==> config.mk <==
export PLATFORM = asap7
export DESIGN_NAME = muldiv_unit
export DESIGN_NICKNAME = d
export VERILOG_FILES = /design/src/rtl/muldiv_pkg.sv /design/src/rtl/muldiv_step.sv /design/src/rtl/muldiv_unit.sv
export SDC_FILE = /design/constraint.sdc
export NUM_CORES = 1
export LEC_CHECK = 0
export BUFFER_PORTS_ARGS = -buffer_cell BUFx2_ASAP7_75t_R
export CAP_MARGIN = 25
export CORE_MARGIN = 1
export CORE_UTILIZATION = 67
export CORNER = BC
export CTS_CLUSTER_DIAMETER = 30
export DETAILED_ROUTE_END_ITERATION = 12
export HOLD_SLACK_MARGIN = 6.0
export PLACE_DENSITY = 0.89
export SYNTH_ARGS = -nofsm -noshare
export SYNTH_HDL_FRONTEND = slang
export SYNTH_HIERARCHICAL = 1
export SYNTH_MINIMUM_KEEP_SIZE = 0
export SYNTH_SLANG_ARGS = --single-unit
==> constraint.sdc <==
# times in ps, capacitances in fF
create_clock -name clock -period 1100 [get_ports clock]
set_clock_uncertainty 10 [all_clocks]
set_input_delay 330 -clock clock [delete_from_list [all_inputs] [get_ports clock]]
set_output_delay 330 -clock clock [all_outputs]
set_load 3 [all_outputs]
==> src/rtl/muldiv_pkg.sv <==
// ==================================================================
// muldiv_pkg : shared op encodings, FSM state type, latency helper
// Rev 1.0
// ==================================================================
`default_nettype none

package muldiv_pkg;

  typedef enum logic [1:0] {
    OP_MULT = 2'b00,
    OP_DIV  = 2'b01,
    OP_MTHI = 2'b10,
    OP_MTLO = 2'b11
  } op_e;

  typedef enum logic [1:0] {
    ST_IDLE = 2'd0,
    ST_RUN  = 2'd1,
    ST_FIX  = 2'd2
  } state_e;

  localparam int unsigned DEFAULT_WIDTH   = 32;
  localparam int unsigned DEFAULT_LATENCY = DEFAULT_WIDTH + 1;

  // Cycles from the accepting edge to the cycle showing done and new HI/LO.
  function automatic int unsigned muldiv_latency(input int unsigned width);
    return width + 1;
  endfunction

endpackage

`default_nettype wire

==> src/rtl/muldiv_step.sv <==
// ==================================================================
// muldiv_step : one combinational shift-add / restoring-divide iteration
// Rev 1.0
// ==================================================================
`default_nettype none

module muldiv_step #(
  parameter int WIDTH = 32
) (
  input  logic             is_div,
  input  logic [WIDTH-1:0] acc_hi,
  input  logic [WIDTH-1:0] acc_lo,
  input  logic [WIDTH-1:0] operand,
  output logic [WIDTH-1:0] hi_next,
  output logic [WIDTH-1:0] lo_next
);

  logic [WIDTH:0]   sum;
  logic [WIDTH:0]   rem_sh;
  logic [WIDTH-1:0] diff;

  always_comb begin
    sum     = {1'b0, acc_hi} + (acc_lo[0] ? {1'b0, operand} : {(WIDTH+1){1'b0}});
    rem_sh  = {acc_hi, acc_lo[WIDTH-1]};
    // When the trial subtract succeeds the true difference fits in WIDTH bits.
    diff    = rem_sh[WIDTH-1:0] - operand;
    hi_next = sum[WIDTH:1];
    lo_next = {sum[0], acc_lo[WIDTH-1:1]};
    if (is_div) begin
      if (rem_sh >= {1'b0, operand}) begin
        hi_next = diff;
        lo_next = {acc_lo[WIDTH-2:0], 1'b1};
      end else begin
        hi_next = rem_sh[WIDTH-1:0];
        lo_next = {acc_lo[WIDTH-2:0], 1'b0};
      end
    end
  end

endmodule

`default_nettype wire

==> src/rtl/muldiv_unit.sv <==
// ==================================================================
// muldiv_unit : iterative HI/LO multiply/divide; signed ops with MULDIV_SIGNED_EN
// Rev 1.0
// ==================================================================
`default_nettype none

module muldiv_unit
  import muldiv_pkg::*;
#(
  parameter int WIDTH = 32
) (
  input  logic             clock,
  input  logic             reset_n,
  input  logic             start,
  input  logic [1:0]       op,
  input  logic             is_signed,
  input  logic [WIDTH-1:0] operand_a,
  input  logic [WIDTH-1:0] operand_b,
  output logic             busy,
  output logic             done,
  output logic [WIDTH-1:0] hi,
  output logic [WIDTH-1:0] lo
);

  localparam int CNT_W = $clog2(WIDTH);

  state_e             state, state_next;
  logic [CNT_W-1:0]   count;
  logic               is_div;
  logic               neg_hi, neg_lo;
  logic [WIDTH-1:0]   acc_hi, acc_lo, operand_r;
  logic [WIDTH-1:0]   step_hi, step_lo;
  logic               sign_a, sign_b;
  logic [WIDTH-1:0]   mag_a, mag_b;
  logic [2*WIDTH-1:0] prod_fix;
  logic [WIDTH-1:0]   quot_fix, rem_fix;

`ifdef MULDIV_SIGNED_EN
  assign sign_a = is_signed & operand_a[WIDTH-1];
  assign sign_b = is_signed & operand_b[WIDTH-1];
`else
  logic unused_is_signed;
  assign unused_is_signed = is_signed;
  assign sign_a = 1'b0;
  assign sign_b = 1'b0;
`endif

  assign mag_a = sign_a ? -operand_a : operand_a;
  assign mag_b = sign_b ? -operand_b : operand_b;

  // neg_lo flips the product (MULT) or quotient (DIV); neg_hi flips the remainder.
  assign prod_fix = neg_lo ? -{acc_hi, acc_lo} : {acc_hi, acc_lo};
  assign quot_fix = neg_lo ? -acc_lo : acc_lo;
  assign rem_fix  = neg_hi ? -acc_hi : acc_hi;

  muldiv_step #(.WIDTH(WIDTH)) u_step (
    .is_div  (is_div),
    .acc_hi  (acc_hi),
    .acc_lo  (acc_lo),
    .operand (operand_r),
    .hi_next (step_hi),
    .lo_next (step_lo)
  );

  always_comb begin
    state_next = state;
    busy       = (state != ST_IDLE);
    case (state)
      ST_IDLE: if (start && !op[1]) state_next = ST_RUN;
      ST_RUN:  if (count == CNT_W'(WIDTH-1)) state_next = ST_FIX;
      ST_FIX:  state_next = ST_IDLE;
      default: state_next = ST_IDLE;
    endcase
  end

  always_ff @(posedge clock or negedge reset_n) begin
    if (!reset_n) begin
      state     <= ST_IDLE;
      count     <= '0;
      is_div    <= 1'b0;
      neg_hi    <= 1'b0;
      neg_lo    <= 1'b0;
      acc_hi    <= '0;
      acc_lo    <= '0;
      operand_r <= '0;
      done      <= 1'b0;
      hi        <= '0;
      lo        <= '0;
    end else begin
      state <= state_next;
      done  <= 1'b0;
      case (state)
        ST_IDLE: begin
          if (start) begin
            case (op)
              OP_MULT: begin
                acc_hi    <= '0;
                acc_lo    <= mag_b;
                operand_r <= mag_a;
                is_div    <= 1'b0;
                neg_lo    <= sign_a ^ sign_b;
                neg_hi    <= 1'b0;
                count     <= '0;
              end
              OP_DIV: begin
                acc_hi    <= '0;
                acc_lo    <= mag_a;
                operand_r <= mag_b;
                is_div    <= 1'b1;
                // Divide by zero keeps the all-ones quotient unsigned.
                neg_lo    <= (sign_a ^ sign_b) & (|operand_b);
                neg_hi    <= sign_a;
                count     <= '0;
              end
              OP_MTHI: hi <= operand_a;
              OP_MTLO: lo <= operand_a;
            endcase
          end
        end
        ST_RUN: begin
          acc_hi <= step_hi;
          acc_lo <= step_lo;
          count  <= count + 1'b1;
        end
        ST_FIX: begin
          done <= 1'b1;
          if (is_div) begin
            hi <= rem_fix;
            lo <= quot_fix;
          end else begin
            hi <= prod_fix[2*WIDTH-1:WIDTH];
            lo <= prod_fix[WIDTH-1:0];
          end
        end
        default: ;
      endcase
    end
  end

endmodule

`default_nettype wire

==> asap7_excerpts/config.mk <==
# Excerpt of asap7/config.mk
# A value set with ?= is a default, which the design's own settings replace.
export DONT_USE_CELLS          = *x1p*_ASAP7* *xp*_ASAP7*
export DONT_USE_CELLS          += SDF* ICG*
export MIN_ROUTING_LAYER       ?= M2
export MIN_CLK_ROUTING_LAYER   ?= M4
export MAX_ROUTING_LAYER       ?= M7
==> asap7_excerpts/tech.lef <==
# Excerpt of asap7/lef/asap7_tech_1x_201209.lef
LAYER M2
  TYPE ROUTING ;
  DIRECTION HORIZONTAL ;
  WIDTH 0.018 ;
  PITCH 0.045 0.036 ;
END M2
LAYER M3
  TYPE ROUTING ;
  DIRECTION VERTICAL ;
  PITCH 0.036 ;
  WIDTH 0.018 ;
END M3
LAYER M4
  TYPE ROUTING ;
  DIRECTION HORIZONTAL ;
  PITCH 0.048 ;
  WIDTH 0.024 ;
END M4
LAYER M5
  TYPE ROUTING ;
  DIRECTION VERTICAL ;
  PITCH 0.048 ;
  WIDTH 0.024 ;
END M5
LAYER M6
  TYPE ROUTING ;
  DIRECTION HORIZONTAL ;
  PITCH 0.064 ;
  WIDTH 0.032 ;
END M6
LAYER M7
  TYPE ROUTING ;
  DIRECTION VERTICAL ;
  PITCH 0.064 ;
  WIDTH 0.032 ;
  TYPE ROUTING ;
  DIRECTION VERTICAL ;
END M7
# Excerpt of asap7/lef/asap7sc7p5t_28_R_1x_220121a.lef
SITE asap7sc7p5t
  CLASS CORE ;
  SIZE 0.054 BY 0.270 ;
END asap7sc7p5t
==> asap7_excerpts/setRC.tcl <==
# Excerpt of asap7/setRC.tcl
# kohm/um and fF/um, for estimates until the routed wires are extracted.
set_layer_rc -layer M2 -resistance 4.62311E-02 -capacitance 1.84542E-01
set_layer_rc -layer M3 -resistance 3.63251E-02 -capacitance 1.53955E-01
set_layer_rc -layer M4 -resistance 2.03083E-02 -capacitance 1.89434E-01
set_layer_rc -layer M5 -resistance 1.93005E-02 -capacitance 1.71593E-01
set_layer_rc -layer M6 -resistance 1.18619E-02 -capacitance 1.76146E-01
set_layer_rc -layer M7 -resistance 1.25311E-02 -capacitance 1.47030E-01
set_wire_rc -signal -resistance 3.23151E-02 -capacitance 1.73323E-01
set_wire_rc -clock -resistance 5.13971E-02 -capacitance 1.44549E-01
==> asap7_excerpts/cells.lib <==
/* Excerpt of the cell library that the flow read, with its values unchanged. It holds, for a
   selection of cell families, the type with the most total area after synthesis (run 1). It also
   covers part of the worst setup path after synthesis (run 1). Some of that path's arcs have their
   delay table, with only the index points near the path's slews and loads. Of an arc's conditions,
   only those that set its delay on the path are kept. All files have the units and conditions of
   the first. Everything else is left out. */
/* asap7/lib/NLDM/asap7sc7p5t_AO_RVT_FF_nldm_211120.lib.gz */
library (asap7sc7p5t_AO_RVT_FF_nldm_211120) {
  delay_model : table_lookup;
  capacitive_load_unit (1,ff);
  leakage_power_unit : "1pW";
  time_unit : "1ps";
  voltage_unit : "1V";
  input_threshold_pct_fall : 50;
  input_threshold_pct_rise : 50;
  nom_temperature : 0;
  nom_voltage : 0.77;
  output_threshold_pct_fall : 50;
  output_threshold_pct_rise : 50;
  slew_lower_threshold_pct_fall : 10;
  slew_lower_threshold_pct_rise : 10;
  slew_upper_threshold_pct_fall : 90;
  slew_upper_threshold_pct_rise : 90;
  operating_conditions (PVT_0P77V_0C) {
    process : 1;
    temperature : 0;
    voltage : 0.77;
  }
  lu_table_template (delay_template_7x7_x1) {
    variable_1 : input_net_transition;
    variable_2 : total_output_net_capacitance;
  }
  cell (AO21x1_ASAP7_75t_R) {
    area : 0.08748;
    leakage_power () {
      value : 82.0151;
    }
    pin (Y) {
      direction : output;
      function : "(A1 * A2) + (B)";
      max_capacitance : 46.08;
    }
    pin (A1) {
      direction : input;
      capacitance : 0.620008;
      rise_capacitance : 0.620008;
      fall_capacitance : 0.611597;
    }
    pin (A2) {
      direction : input;
      capacitance : 0.634173;
      rise_capacitance : 0.634173;
      fall_capacitance : 0.634001;
    }
    pin (B) {
      direction : input;
      capacitance : 0.634463;
      rise_capacitance : 0.626818;
      fall_capacitance : 0.634463;
    }
  }
  cell (AO222x2_ASAP7_75t_R) {
    area : 0.17496;
    pin (Y) {
      direction : output;
      function : "(A1 * A2) + (B1 * B2) + (C1 * C2)";
      max_capacitance : 92.16;
      timing () {
        related_pin : "B1";
        timing_sense : positive_unate;
        timing_type : combinational;
        when : "(A1 * !A2 * B2 * !C1 * !C2)";
        cell_rise (delay_template_7x7_x1) {
          index_1 ("10, 20, 40");
          index_2 ("1.44, 2.88");
          values ( \
            "20.4051, 23.1771", \
            "23.4655, 26.2288", \
            "28.305, 31.1031" \
          );
        }
      }
    }
    pin (A1) {
      direction : input;
      capacitance : 0.612009;
      rise_capacitance : 0.604263;
      fall_capacitance : 0.612009;
    }
    pin (A2) {
      direction : input;
      capacitance : 0.577875;
      rise_capacitance : 0.577875;
      fall_capacitance : 0.577731;
    }
    pin (B1) {
      direction : input;
      capacitance : 0.608173;
      rise_capacitance : 0.601094;
      fall_capacitance : 0.608173;
    }
    pin (B2) {
      direction : input;
      capacitance : 0.561761;
      rise_capacitance : 0.561761;
      fall_capacitance : 0.56087;
    }
    pin (C1) {
      direction : input;
      capacitance : 0.652363;
      rise_capacitance : 0.652363;
      fall_capacitance : 0.652259;
    }
    pin (C2) {
      direction : input;
      capacitance : 0.609353;
      rise_capacitance : 0.609353;
      fall_capacitance : 0.602179;
    }
  }
}
/* asap7/lib/NLDM/asap7sc7p5t_INVBUF_RVT_FF_nldm_220122.lib.gz */
library (asap7sc7p5t_INVBUF_RVT_FF_nldm_211120) {
  lu_table_template (delay_template_7x7_x1) {
    variable_1 : input_net_transition;
    variable_2 : total_output_net_capacitance;
  }
  cell (BUFx2_ASAP7_75t_R) {
    area : 0.0729;
    pin (Y) {
      direction : output;
      function : "A";
      max_capacitance : 92.16;
      timing () {
        related_pin : "A";
        timing_sense : positive_unate;
        timing_type : combinational;
        cell_rise (delay_template_7x7_x1) {
          index_1 ("10, 20, 40");
          index_2 ("5.76, 11.52");
          values ( \
            "20.7855, 28.5441", \
            "23.4934, 31.2509", \
            "27.2907, 35.1222" \
          );
        }
      }
    }
    pin (A) {
      direction : input;
      capacitance : 0.577042;
      rise_capacitance : 0.577042;
      fall_capacitance : 0.576706;
    }
  }
  cell (BUFx3_ASAP7_75t_R) {
    area : 0.08748;
    pin (Y) {
      direction : output;
      function : "A";
      max_capacitance : 92.16;
      timing () {
        related_pin : "A";
        timing_sense : positive_unate;
        timing_type : combinational;
        cell_rise (delay_template_7x7_x1) {
          index_1 ("5, 10, 20");
          index_2 ("1.44, 2.88, 5.76");
          values ( \
            "11.5991, 13.2707, 16.1685", \
            "13.1278, 14.7776, 17.6644", \
            "15.8255, 17.495, 20.3944" \
          );
        }
      }
    }
    pin (A) {
      direction : input;
      capacitance : 0.693513;
      rise_capacitance : 0.693366;
      fall_capacitance : 0.693513;
    }
  }
  cell (BUFx4f_ASAP7_75t_R) {
    area : 0.11664;
    pin (Y) {
      direction : output;
      function : "A";
      max_capacitance : 184.32;
      timing () {
        related_pin : "A";
        timing_sense : positive_unate;
        timing_type : combinational;
        cell_rise (delay_template_7x7_x1) {
          index_1 ("10, 20");
          index_2 ("5.76, 11.52");
          values ( \
            "16.171, 20.2855", \
            "18.815, 22.9114" \
          );
        }
      }
    }
    pin (A) {
      direction : input;
      capacitance : 1.08995;
      rise_capacitance : 1.08995;
      fall_capacitance : 1.08939;
    }
  }
}
/* asap7/lib/NLDM/asap7sc7p5t_SIMPLE_RVT_FF_nldm_211120.lib.gz */
library (asap7sc7p5t_SIMPLE_RVT_FF_nldm_250407) {
  lu_table_template (delay_template_7x7) {
    variable_1 : input_net_transition;
    variable_2 : total_output_net_capacitance;
  }
  cell (AND2x2_ASAP7_75t_R) {
    area : 0.08748;
    cell_leakage_power : 91.3895;
    leakage_power () {
      value : 91.3895;
    }
    pin (Y) {
      direction : output;
      function : "(A * B)";
      max_capacitance : 92.16;
    }
    pin (A) {
      direction : input;
      capacitance : 0.565527;
      rise_capacitance : 0.565527;
      fall_capacitance : 0.554236;
    }
    pin (B) {
      direction : input;
      capacitance : 0.577011;
      rise_capacitance : 0.576139;
      fall_capacitance : 0.577011;
    }
  }
  cell (AND5x2_ASAP7_75t_R) {
    area : 0.2916;
    pin (Y) {
      direction : output;
      function : "(A * B * C * D * E)";
      max_capacitance : 368.64;
      timing () {
        related_pin : "C";
        timing_sense : positive_unate;
        timing_type : combinational;
        cell_rise (delay_template_7x7) {
          index_1 ("10, 20");
          index_2 ("5.76, 11.52");
          values ( \
            "35.4677, 44.536", \
            "37.1542, 46.2272" \
          );
        }
      }
    }
    pin (A) {
      direction : input;
      capacitance : 1.08663;
      rise_capacitance : 1.08328;
      fall_capacitance : 1.08663;
    }
    pin (B) {
      direction : input;
      capacitance : 1.0386;
      rise_capacitance : 1.0386;
      fall_capacitance : 1.00759;
    }
    pin (C) {
      direction : input;
      capacitance : 1.07039;
      rise_capacitance : 1.07039;
      fall_capacitance : 1.03911;
    }
    pin (D) {
      direction : input;
      capacitance : 1.03709;
      rise_capacitance : 1.03709;
      fall_capacitance : 1.00225;
    }
    pin (E) {
      direction : input;
      capacitance : 1.02537;
      rise_capacitance : 1.02537;
      fall_capacitance : 0.990492;
    }
  }
  cell (XNOR2x2_ASAP7_75t_R) {
    area : 0.16038;
    cell_leakage_power : 154.365;
    leakage_power () {
      value : 154.365;
    }
    pin (Y) {
      direction : output;
      function : "(A * B) + (!A * !B)";
      max_capacitance : 92.16;
    }
    pin (A) {
      direction : input;
      capacitance : 1.08224;
      rise_capacitance : 1.07583;
      fall_capacitance : 1.08224;
    }
    pin (B) {
      direction : input;
      capacitance : 1.01434;
      rise_capacitance : 1.01434;
      fall_capacitance : 0.918217;
    }
  }
}
/* asap7/lib/NLDM/asap7sc7p5t_SEQ_RVT_FF_nldm_220123.lib */
library (asap7sc7p5t_SEQ_RVT_FF_nldm_220123) {
  cell (DFFASRHQNx1_ASAP7_75t_R) {
    area : 0.37908;
    leakage_power () {
      value : 190.671;
    }
    pin (QN) {
      direction : output;
      function : "IQN";
      max_capacitance : 46.08;
    }
    pin (CLK) {
      direction : input;
      capacitance : 0.503152;
      rise_capacitance : 0.503152;
      fall_capacitance : 0.502958;
    }
    pin (D) {
      direction : input;
      capacitance : 0.623429;
      rise_capacitance : 0.623429;
      fall_capacitance : 0.620511;
    }
    pin (RESETN) {
      direction : input;
      capacitance : 0.802909;
      rise_capacitance : 0.802909;
      fall_capacitance : 0.800303;
    }
    pin (SETN) {
      direction : input;
      capacitance : 1.16446;
      rise_capacitance : 1.16211;
      fall_capacitance : 1.16446;
    }
    ff (IQN,IQNN) {
      clear : "!SETN";
      clocked_on : "CLK";
      next_state : "!D";
      preset : "!RESETN";
    }
  }
}
======== Word level (Yosys, flattened, before mapping) ========
Cells that the tools add are included.
operators by class
  magnitude comparators ................... 1
  add/sub/neg operators ................... 3
  reduce and logical (&&, ||, !) cells .... 15
  eq/ne operators ......................... 13
  multiplexer cells ....................... 26
operator list
  cell                                            count
  one-hot mux 32 bit (2 select lines)             6
  two-way mux 32 bit                              11
  adder 32 x 33 -> 33 bit                         1
  greater-or-equal comparator 33 x 32 -> 1 bit    1
  subtractor 32 bit                               1
  AND reduction 3 bit                             5
  two-way mux 5 bit                               2
  one-hot mux 5 bit (2 select lines)              1
  != test 2 bit (second input constant)           4
  nonzero test 2 bit                              4
  == test 2 bit (second input constant)           3
  adder 5 x 1 -> 5 bit (second input constant)    1
  == test 5 bit (second input constant)           1
  == test 2 x 1 -> 1 bit (second input constant)  2
  logical NOT 2 bit                               2
  two-way mux 2 bit                               2
  != test 2 x 1 -> 1 bit (second input constant)  2
  one-hot mux 2 bit (2 select lines)              1
  != test 3 bit (second input constant)           1
  two-way mux 1 bit                               2
  one-hot mux 1 bit (2 select lines)              1
  AND reduction 2 bit                             1
  OR reduction 2 bit                              1
  logical AND 1 bit                               1
  logical NOT 1 bit                               1
word-level totals
  bits in registers ....................... 169
  output and inout bits ................... 66
  bits of input ports ..................... 70
  word-level logic and storage cells ...... 67

======== Depth between registers and ports, before layout ========
Gate-level depths: netlist (run 1).
  depth after elaboration ................. 5
  gate-level depth with buffers ........... 20
  mapped depth without buffers ............ 15

======== Hierarchy ========
Netlist (run 1), hierarchy kept.
by module, submodules not included
  module       sequential area each (µm²)  times used  cells each  area an instance (µm²)
  muldiv_unit  64.065                      1           808         124.951
  muldiv_step  0.000                       1           997         106.099

======== Worst setup path after synthesis (run 1) ========
No wires, ideal clock.
  kind .................................... in2reg
  from .................................... in op[0]
  to ...................................... reg lo[24]
  data required time ...................... 1075.2 ps
  path slack .............................. 636.3 ps
  arrival time ............................ 439.0 ps
  stages on the path ...................... 5
  setup time .............................. 14.8 ps
  path buffers ............................ 3
  path through ............................ BUFx3 > BUFx4f > AND5x2 > BUFx2 > AO222x2
between the ends
  cells in the longest elaborated chain, start to end .. 3
RTL lines
  what                              line                source
  from (decl)                       muldiv_unit.sv:15   input logic [1:0] op,
  == test 2 bit                     muldiv_unit.sv:95   case (op)
  != test 2 x 1 -> 1 bit (no line)  --
  AND reduction 3 bit (no line)     --
  to (signal assigned)              muldiv_unit.sv:116  OP_MTLO: lo <= operand_a;
  to (signal assigned)              muldiv_unit.sv:129  lo <= quot_fix;
  to (signal assigned)              muldiv_unit.sv:132  lo <= prod_fix[WIDTH-1:0];
  to (decl)                         muldiv_unit.sv:22   output logic [WIDTH-1:0] lo
Every way passes these cells.
A chain may end at the register's enable or synchronous reset.

======== Final worst setup path (run 1) ========
  from .................................... in op[1]
  to ...................................... reg acc_hi[12]
between the ends
  cells in the longest elaborated chain, start to end .. 4
  elaborated cells on any way between the ends .. 5
  those cells by class .................... eq/ne: 2; reduce/logical: 3
RTL lines
  what                                                         line                source
  == test 2 x 1 -> 1 bit or logical NOT 2 bit (tied branches)  muldiv_unit.sv:95
  OR reduction 2 bit (no line) *                               --
  != test 2 bit (no line) *                                    --
  AND reduction 3 bit (no line) *                              --
  to (signal assigned)                                         muldiv_unit.sv:121  acc_hi <= step_hi;
  to (decl)                                                    muldiv_unit.sv:31   logic [WIDTH-1:0] acc_hi, acc_lo, operand_r;
Mark *: on every way between the ends. The rest lies on a longest branch, timed or not.

======== Use of the excerpt's cells after synthesis (run 1) ========
instances and area
  cell                           count  total area (µm²)
  DFFASRHQNx1                    169    64.065
  XNOR2x2                        112    17.963
  AND2x2                         157    13.734
  AO21x1                         143    12.510
  AO222x2                        67     11.722
  BUFx2                          107    7.800
  BUFx3                          31     2.712
  BUFx4f                         6      0.700
  AND5x2                         1      0.292
  types not in the excerpt (44)  1012   99.552
  total                          1805   231.049

======== Slew, load and delay along the worst setup path after synthesis (run 1) ========
No wires, ideal clock.
launch
  kind .................................... in2reg
  arrival at the input port ............... 330.0 ps
arc by arc
  cell     pins     transitions   input slew (ps)  fanout  load (fF)  cell delay (ps)  output arrival (ps)
  BUFx3    A to Y   rise to rise  0.0              7       5.31       14.2             344.2
  BUFx4f   A to Y   rise to rise  13.7             10      6.44       17.6             361.9
  AND5x2   C to Y   rise to rise  12.9             5       3.05       31.7             393.5
  BUFx2    A to Y   rise to rise  16.9             10      6.16       23.2             416.7
  AO222x2  B1 to Y  rise to rise  21.3             1       0.62       22.2             439.0
at the end point
  arrival time ............................ 439.0 ps
  data required time ...................... 1075.2 ps
  path slack .............................. 636.3 ps

==> flow_summary.json, run 1 <==
{
  "gr-usage-m4_pct": 3.897,
  "dieWidth_um": 20.57,
  "cts_tree": "built",
  "r2r-end": "acc_hi[12]",
  "cp_max_fo": 67,
  "ys_ff_latch": 169,
  "dieArea_um2": 423.1,
  "fin_nets": 2050,
  "pwr-share-comb_pct": 76.6,
  "cts_buffers": 17,
  "cap_viol_max_count": 0,
  "globalplace.congestion": 0.6677,
  "root_buffer": "BUFx4",
  "fin_setup_tns_ps": 0,
  "holdPathStages": 1,
  "yosysWarnings": 33,
  "via_per_inst": 8.784,
  "diodes": 0,
  "cts_resized": 0,
  "cts.sinks": 169,
  "r2r_setup_slack_ps": 651,
  "power_leakage_nw": 137.3,
  "hp-class": "register to register",
  "core.rowCount": 68,
  "rsz0062_at_grt": "false",
  "use_m3_pct": 31.32,
  "start_kind": "primary input",
  "routed_wl_um": 5493,
  "grt-busiest-layer": "M2",
  "htree_levels": 4,
  "min_period_ps": 609.0,
  "min_to": "count[2]",
  "startpoint": "op[1]",
  "core_area_um2": 340.1,
  "regArea_um2": 64.06,
  "fillers": 1605,
  "avgSynthCellArea_um2": 0.1280,
  "slew_violations": 0,
  "p_seq_share_pct": 15.5,
  "worstSetupEndpointType": "register",
  "postRouteAntennaNets": 0,
  "synthTopCellsByArea": "DFFASRHQNx1 28%, XNOR2x2 7.8%, AND2x2 5.9%, AO21x1 5.4%, AO222x2 5.1%",
  "timing.rr.start": "state[0]",
  "area_growth_pct": 6.254,
  "cts_hold_buf": 0,
  "netSwitchingFraction_pct": 41.85,
  "outcome": "complete, no violations",
  "start_util_pct": 67.94,
  "post-cts-setup-buffer-count": 0,
  "syn_area_um2": 231.0,
  "io_pins": 136,
  "cts.reportedPaths.clkPinSlew_ps": 14,
  "overflow": 0,
  "maxSlewHeadroom_pct": 6.838,
  "drc": 0,
  "drive_above_1_share_pct": 38.99,
  "synth.top_cell.area_share_pct": 27.73,
  "ys_seq_area_share_pct": 27.73,
  "rr_worst_depth": 5,
  "worst_slew_pin_slew_ps": 298.1,
  "use_m2_pct": 36.43,
  "grt_pass1_wl_um": 8526,
  "first_global_vias": 16470,
  "internal_power_mw": 1.573,
  "grt_max_degree": 116,
  "ys_types": 53,
  "cp_data_required_time_ps": 1134,
  "arrival_ps": 643,
  "fin_crit_sh_pct": 55.37,
  "synthTopCellsByCount": "235 x INVx1, 169 x DFFASRHQNx1, 157 x AND2x2",
  "drt_iter0_markers": 650,
  "path_class": "primary input to register",
  "power.switching_mw": 1.132,
  "fmax_ghz": 1.642,
  "async_flop_share_pct": 100.0,
  "via_count": 18680,
  "setup_violations": 0,
  "power_frac_clock_pct": 7.9,
  "routedWlPerCell_um": 2.584,
  "numPortBuffers": 134,
  "hold_violations": 0,
  "die_h_um": 20.57,
  "syn-instance-count": 1805,
  "multi_input_area_um2": 143.1,
  "post-synth-top-count-cell": "INVx1",
  "clockBufferDepth": 2,
  "synth_top_cell_by_area": "DFFASRHQNx1",
  "powerDensity_nw_per_um2": 11020,
  "ir_drop_v": 0.003204,
  "hp-start": "count[2]",
  "clk_latency_ps": 72,
  "synth_flop_cell": "DFFASRHQNx1",
  "grt_usage_pct": 15.26,
  "hpwl_um": 3792,
  "fin_hold_ws_ps": 31.52,
  "drt-pass1-iter-count": 4
}
cells in the final DEF, fill, tap and decap left out, types with 21 or more instances in the layout:
cell / netlist / final
OA21x2: 75 / 75
AO222x2: 67 / 67
OAI21x1: 28 / 28
INVx1: 235 / 233
AND3x1: 114 / 114
AO32x1: 39 / 39
OA211x2: 61 / 61
BUFx2: 107 / 133
NOR2x1: 33 / 33
AO22x2: 23 / 23
NAND2x1: 86 / 86
DFFASRHQNx1: 169 / 169
TIEHIx1: 1 / 169
AO21x1: 143 / 143
MAJx2: 37 / 37
XNOR2x2: 112 / 112
AO221x1: 48 / 48
OR3x1: 30 / 29
XOR2x2: 21 / 21
AND2x2: 157 / 157
critical path: stages:
cell and delay [ps]:
BUFx2 16, INVx2 64, AO21x2 73, NAND2x2 94
AO32x1 39
routing by layer:
| metal | vias to the layer above | wire length, um | share of wire [%] |
|---|---|---|---|
| M1 | 6547 | - | - |
| M6 | 0 | 4 | 0.073 |
| M7 | - | 0 | 0 |
| M4 | 144 | 940 | 17 |
| M3 | 1933 | 2743 | 50 |
| M2 | 10050 | 1689 | 31 |
| M5 | 6 | 115 | 2.1 |
power by group through the flow:
stage	Sequential [mW]	Combinational (mW)	Clock [mW]
6_report	0.419	2.07	0.215
5_1_grt	0.422	2.13	0.220
4_1_cts	0.418	2.05	0.213
3_5_place_dp	0.423	2.04	0
3_3_place_gp	0.422	2.01	0
2_1_floorplan	0.424	1.89	0
final cells by class:
class | instances | share of cell area (%)
Sequential cell | 169 | 26.10
Tie cell | 169 | 3.011
Inverter | 239 | 4.294
Multi-Input combinational cell | 1240 | 58.30
Timing Repair Buffer | 142 | 4.389
Tap cell | 136 | 1.615
Clock inverter | 10 | 0.5642
Clock buffer | 21 | 1.728
cell families after synthesis:
logic type	Yosys count	share of synthesized area [%]
buffers and inverters	395	10.31
other	1	0.01893
DFF	169	27.73
and+or+nand+nor	498	19.85
xor gates and xnor gates	148	10.37
AOI/OAI and AO/OA	555	29.45
adders and majority gates	39	2.278
worst max-delay path by stage:
stage,end
floorplan,lo[24]
global placement,acc_hi[30]
detailed placement,acc_hi[30]
CTS,acc_hi[12]
global route,acc_hi[12]
finish,acc_hi[12]
metrics by stage:
| stage | util [%] | instance area, um^2 | cells | power, mW | setup slack [ps] |
|---|---|---|---|---|---|
| after floorplan | - | 238.4 | 1973 | 2.312 | 636.3 |
| after detailed placement | 70.44 | 239.5 | 2094 | 2.466 | 444.0 |
| after global placement | 70.44 | 239.5 | 2094 | 2.437 | 445.3 |
| final | 72.19 | 245.5 | 2126 | 2.705 | 491.0 |
| after CTS | 72.10 | 245.2 | 2125 | 2.681 | 505.7 |
| after global routing | 72.19 | 245.5 | 2126 | 2.776 | 489.8 |
state kept, by name, summed over array words and instances (netlist names):
register and flops:
acc_hi 32, acc_lo 32, count 5, done 1, hi 32, is_div 1, lo 32, operand_r 32
state 2
No activity file was read; power rests on OpenSTA's default activity.
==> run 2, diff against run 1 <==
--- a/config.mk
+++ b/config.mk
@@ -8,12 +8,12 @@
 export BUFFER_PORTS_ARGS = -buffer_cell BUFx2_ASAP7_75t_R
 export CAP_MARGIN = 25
 export CORE_MARGIN = 1
-export CORE_UTILIZATION = 67
+export CORE_UTILIZATION = 56
 export CORNER = BC
 export CTS_CLUSTER_DIAMETER = 30
 export DETAILED_ROUTE_END_ITERATION = 12
 export HOLD_SLACK_MARGIN = 6.0
-export PLACE_DENSITY = 0.89
+export PLACE_DENSITY = 0.8
 export SYNTH_ARGS = -nofsm -noshare
 export SYNTH_HDL_FRONTEND = slang
 export SYNTH_HIERARCHICAL = 1
==> constraint.sdc (replaced) <==
# times in ps, capacitances in fF
create_clock -name clock -period 490 [get_ports clock]
set_clock_uncertainty 10 [all_clocks]
set_input_delay 147 -clock clock [delete_from_list [all_inputs] [get_ports clock]]
set_output_delay 147 -clock clock [all_outputs]
set_load 3 [all_outputs]
==> flow_summary.json, run 2 (synthesized netlist as in run 1, its figures left out) <==
{
  "outcome": "complete, no violations",
  "utilization_pct": 61.21,
  "drt-pass1-iter-count": 7,
  "drc": 0,
  "io_pins": 136,
  "min_to": "count[2]",
  "pwr-share-comb_pct": 77.1,
  "routed_wl_um": 5608,
  "cts_buffers": 17,
  "globalplace.congestion": 0.6306,
  "finish.instance_area_um2": 247.6,
  "clk_latency_ps": 66,
  "via_count": 18590,
  "start_util_pct": 57.11,
  "netSwitchingFraction_pct": 42.12,
  "final_common_cell": "INVx1",
  "htree_levels": 4,
  "numPortBuffers": 134,
  "cp_data_required_time_ps": 530,
  "arrival_ps": 463,
  "die_h_um": 22.31,
  "final_cell_mix": "233 x INVx1, 169 x DFFASRHQNx1, 169 x TIEHIx1",
  "fin_nets": 2072,
  "placed_cell_area_um2": 242.1,
  "hp-start": "count[2]",
  "hp-class": "register to register",
  "fin_crit_sh_pct": 86.28,
  "slew_violations": 0,
  "power.switching_mw": 2.551,
  "fillers": 2076,
  "power_leakage_nw": 138.3,
  "timing.rr.start": "operand_r[26]",
  "power_frac_clock_pct": 7.4,
  "rsz0062_at_grt": "false",
  "fmax_ghz": 2.365,
  "fin_setup_tns_ps": 0,
  "cts_hold_buf": 0,
  "dp.cells": 2129,
  "grt_pass1_wl_um": 8592,
  "cts.reportedPaths.clkPinSlew_ps": 15,
  "worst_slew_pin_slew_ps": 179.9,
  "routedWlPerCell_um": 2.596,
  "core.rowCount": 74,
  "dieArea_um2": 497.8,
  "setup_violations": 0,
  "cp_max_fo": 31,
  "r2r-end": "acc_hi[11]",
  "cts_resized": 0,
  "holdPathStages": 1,
  "cap_viol_max_count": 0,
  "m4_length_um": 880,
  "via_per_inst": 8.607,
  "diodes": 0,
  "drt_iter0_markers": 703,
  "hpwl_um": 4009,
  "dieWidth_um": 22.31,
  "grt_max_degree": 69,
  "area_growth_pct": 7.181,
  "wl_m2_um": 1888,
  "hold_violations": 0,
  "r2r_setup_slack_ps": 67,
  "root_buffer": "BUFx4",
  "powerDensity_nw_per_um2": 24450,
  "rr_worst_depth": 12,
  "postRouteAntennaNets": 0,
  "cts_tree": "built",
  "path_class": "register to register",
  "start_kind": "register",
  "first_global_vias": 16120,
  "post-cts-setup-buffer-count": 0,
  "core_area_um2": 404.6,
  "wl_m3_um": 2691,
  "min_period_ps": 422.8,
  "maxSlewHeadroom_pct": 43.78,
  "setup_slack_ps": 67.23,
  "overflow": 0,
  "fin_hold_ws_ps": 32.50,
  "instances_no_fill": 2160,
  "drive_above_1_share_pct": 39.66,
  "internal_power_mw": 3.504,
  "ir_drop_v": 0.006425,
  "clockBufferDepth": 2,
  "total_power_mw": 6.055,
  "cts.sinks": 169,
  "grt_usage_pct": 13.22,
  "worstSetupEndpointType": "register",
  "dp_slack_ps": 79.64,
  "p_seq_share_pct": 15.5
}
[run 2: worst max-delay path by stage]
stage                        startpoint    endpoint  slack [ps]  cells after the start
after floorplan               acc_lo[0]  acc_hi[29]          28                     20
after global placement     operand_r[4]  acc_hi[17]          82                     12
after detailed placement   operand_r[4]  acc_hi[17]          80                     12
after CTS                  operand_r[4]  acc_hi[17]          75                     12
after global routing       operand_r[4]  acc_hi[17]          61                     12
final                     operand_r[26]  acc_hi[11]          67                     12
[run 2: worst max-delay path, cell delays in order (launching register included)]
cell and delay (ps):
DFFASRHQNx1 46, INVx1 37, XNOR2x2 34, AND4x1 30
AND4x1 27, AND5x1 32, AO221x1 23, AO21x2 23
OR3x2 52, AND2x2 25, XNOR2x1 15, OA21x2 17
AO32x1 19
[run 2: metal layers]
metal	up-vias	GRT usage, %	share of wire (%)
M1	6594	-	-
M2	10050	32.56	34
M3	1800	25.93	48
M4	152	3.228	16
M5	0	2.974	2.6
M6	0	0	0
M7	-	0	0
[run 2: area by class of cell]
cell class	instances	area (um^2)	share of cell area [%]
Tie cell	169	7.392	2.985
Clock inverter	13	2.114	0.8537
Timing Repair Buffer	164	12.64	5.105
Multi-Input combinational cell	1240	143.1	57.80
Sequential cell	169	64.06	25.87
Inverter	239	10.54	4.257
Tap cell	148	4.316	1.743
Clock buffer	18	3.441	1.389
[run 2: power by group through the flow]
stage,clock network [mW],logic (mW),registers (mW)
finish,0.449,4.67,0.939
global route,0.467,4.82,0.947
CTS,0.450,4.63,0.938
detailed placement,0,4.62,0.949
global placement,0,4.57,0.946
floorplan,0,4.24,0.952
==> run 3, diff against run 2 <==
--- a/config.mk
+++ b/config.mk
@@ -10,6 +10,7 @@
 export CORE_MARGIN = 1
 export CORE_UTILIZATION = 56
 export CORNER = BC
+export CTS_BUF_LIST = BUFx8_ASAP7_75t_R BUFx16f_ASAP7_75t_R
 export CTS_CLUSTER_DIAMETER = 30
 export DETAILED_ROUTE_END_ITERATION = 12
 export HOLD_SLACK_MARGIN = 6.0
==> flow_summary.json, run 3 (synthesized netlist as in run 1, its figures left out) <==
{
  "path_class": "register to register",
  "die_h_um": 22.31,
  "fmax_ghz": 2.360,
  "fin_nets": 2072,
  "cts_tree": "built",
  "hp-class": "register to register",
  "drt-pass1-iter-count": 4,
  "cts.reportedPaths.clkPinSlew_ps": 13,
  "clockBufferDepth": 2,
  "arrival_ps": 456,
  "numPortBuffers": 134,
  "final_common_cell": "INVx1",
  "setup_violations": 0,
  "slew_violations": 0,
  "cp_data_required_time_ps": 523,
  "dp.cells": 2129,
  "final_cell_mix": "234 x INVx1, 169 x DFFASRHQNx1, 169 x TIEHIx1",
  "wl_m3_um": 2728,
  "utilization_pct": 61.68,
  "postRouteAntennaNets": 0,
  "fin_hold_ws_ps": 32.67,
  "hold_violations": 0,
  "grt_max_degree": 69,
  "grt_pass1_wl_um": 8621,
  "routed_wl_um": 5631,
  "area_growth_pct": 8.008,
  "core_area_um2": 404.6,
  "cts.sinks": 169,
  "grt_usage_pct": 13.26,
  "drc": 0,
  "start_util_pct": 57.11,
  "ir_drop_v": 0.008117,
  "instances_no_fill": 2160,
  "via_per_inst": 8.558,
  "cts_resized": 0,
  "m4_length_um": 829,
  "dieArea_um2": 497.8,
  "drive_above_1_share_pct": 39.61,
  "setup_slack_ps": 66.28,
  "cap_viol_max_count": 0,
  "cts_buffers": 17,
  "cp_max_fo": 31,
  "first_global_vias": 16200,
  "worst_slew_pin_slew_ps": 184.3,
  "min_period_ps": 423.7,
  "total_power_mw": 6.203,
  "rsz0062_at_grt": "false",
  "root_buffer": "BUFx8",
  "finish.instance_area_um2": 249.6,
  "power_leakage_nw": 140.4,
  "clk_latency_ps": 62,
  "dp_slack_ps": 79.64,
  "routedWlPerCell_um": 2.607,
  "outcome": "complete, no violations",
  "worstSetupEndpointType": "register",
  "core.rowCount": 74,
  "wl_m2_um": 1916,
  "powerDensity_nw_per_um2": 24860,
  "htree_levels": 4,
  "drt_iter0_markers": 704,
  "io_pins": 136,
  "fin_crit_sh_pct": 86.47,
  "globalplace.congestion": 0.6306,
  "diodes": 0,
  "start_kind": "register",
  "hpwl_um": 4009,
  "maxSlewHeadroom_pct": 42.40,
  "fin_setup_tns_ps": 0,
  "post-cts-setup-buffer-count": 0,
  "via_count": 18490,
  "overflow": 0,
  "dieWidth_um": 22.31,
  "cts_hold_buf": 0,
  "placed_cell_area_um2": 242.1
}
run 3: cell count changes in the layout (fill, tap and decap cells not counted):
cell     change
BUFx16f     +16
BUFx10      -16
BUFx8        +1
BUFx2        -1
BUFx4        -1
INVx1        +1
run 3: final timing paths:
kind	startpoint	to	slack, ps	cells after the start
max	operand_r[26]	acc_hi[11]	66	12
min	count[2]	count[2]	33	1
max reg2reg	operand_r[26]	acc_hi[11]	66	12
min reg2reg	count[2]	count[2]	33	1
max in group asynchronous	reset_n	operand_r[4]	284	2
min in group asynchronous	reset_n	hi[28]	87	1
run 3: metal layers:
metal | up-vias | global-route usage (%) | part of all wire (%)
M7 | - | 0 | 0
M6 | 0 | 0 | 0
M5 | 0 | 3.118 | 2.8
M4 | 134 | 3.043 | 15
M3 | 1676 | 26.24 | 48
M2 | 10080 | 32.46 | 34
M1 | 6592 | - | -
run 3: layout make-up:
class / count / area (um^2)
Tie cell: 169 / 7.392
Inverter: 239 / 10.54
Timing Repair Buffer: 164 / 12.64
Sequential cell: 169 / 64.06
Clock buffer: 17 / 5.307
Tap cell: 148 / 4.316
Fill cell: 2042 / 155.0
Clock inverter: 14 / 2.158
Multi-Input combinational cell: 1240 / 143.1
run 3: power breakdown:
group | switching, mW | total, mW | internal, mW | leakage [nW]
registers | 0.0947 | 0.941 | 0.846 | 19.8
logic | 2.23 | 4.67 | 2.44 | 114
clock network | 0.258 | 0.590 | 0.333 | 6.47
total | 2.58 | 6.20 | 3.62 | 140
run 3: critical path, cell delays in order, from the launching register on:
cell	delay [ps]
DFFASRHQNx1	46
INVx1	37
XNOR2x2	34
AND4x1	32
AND4x1	27
AND5x1	31
AO221x1	23
AO21x2	23
OR3x2	52
AND2x2	25
XNOR2x1	15
OA21x2	17
AO32x1	19
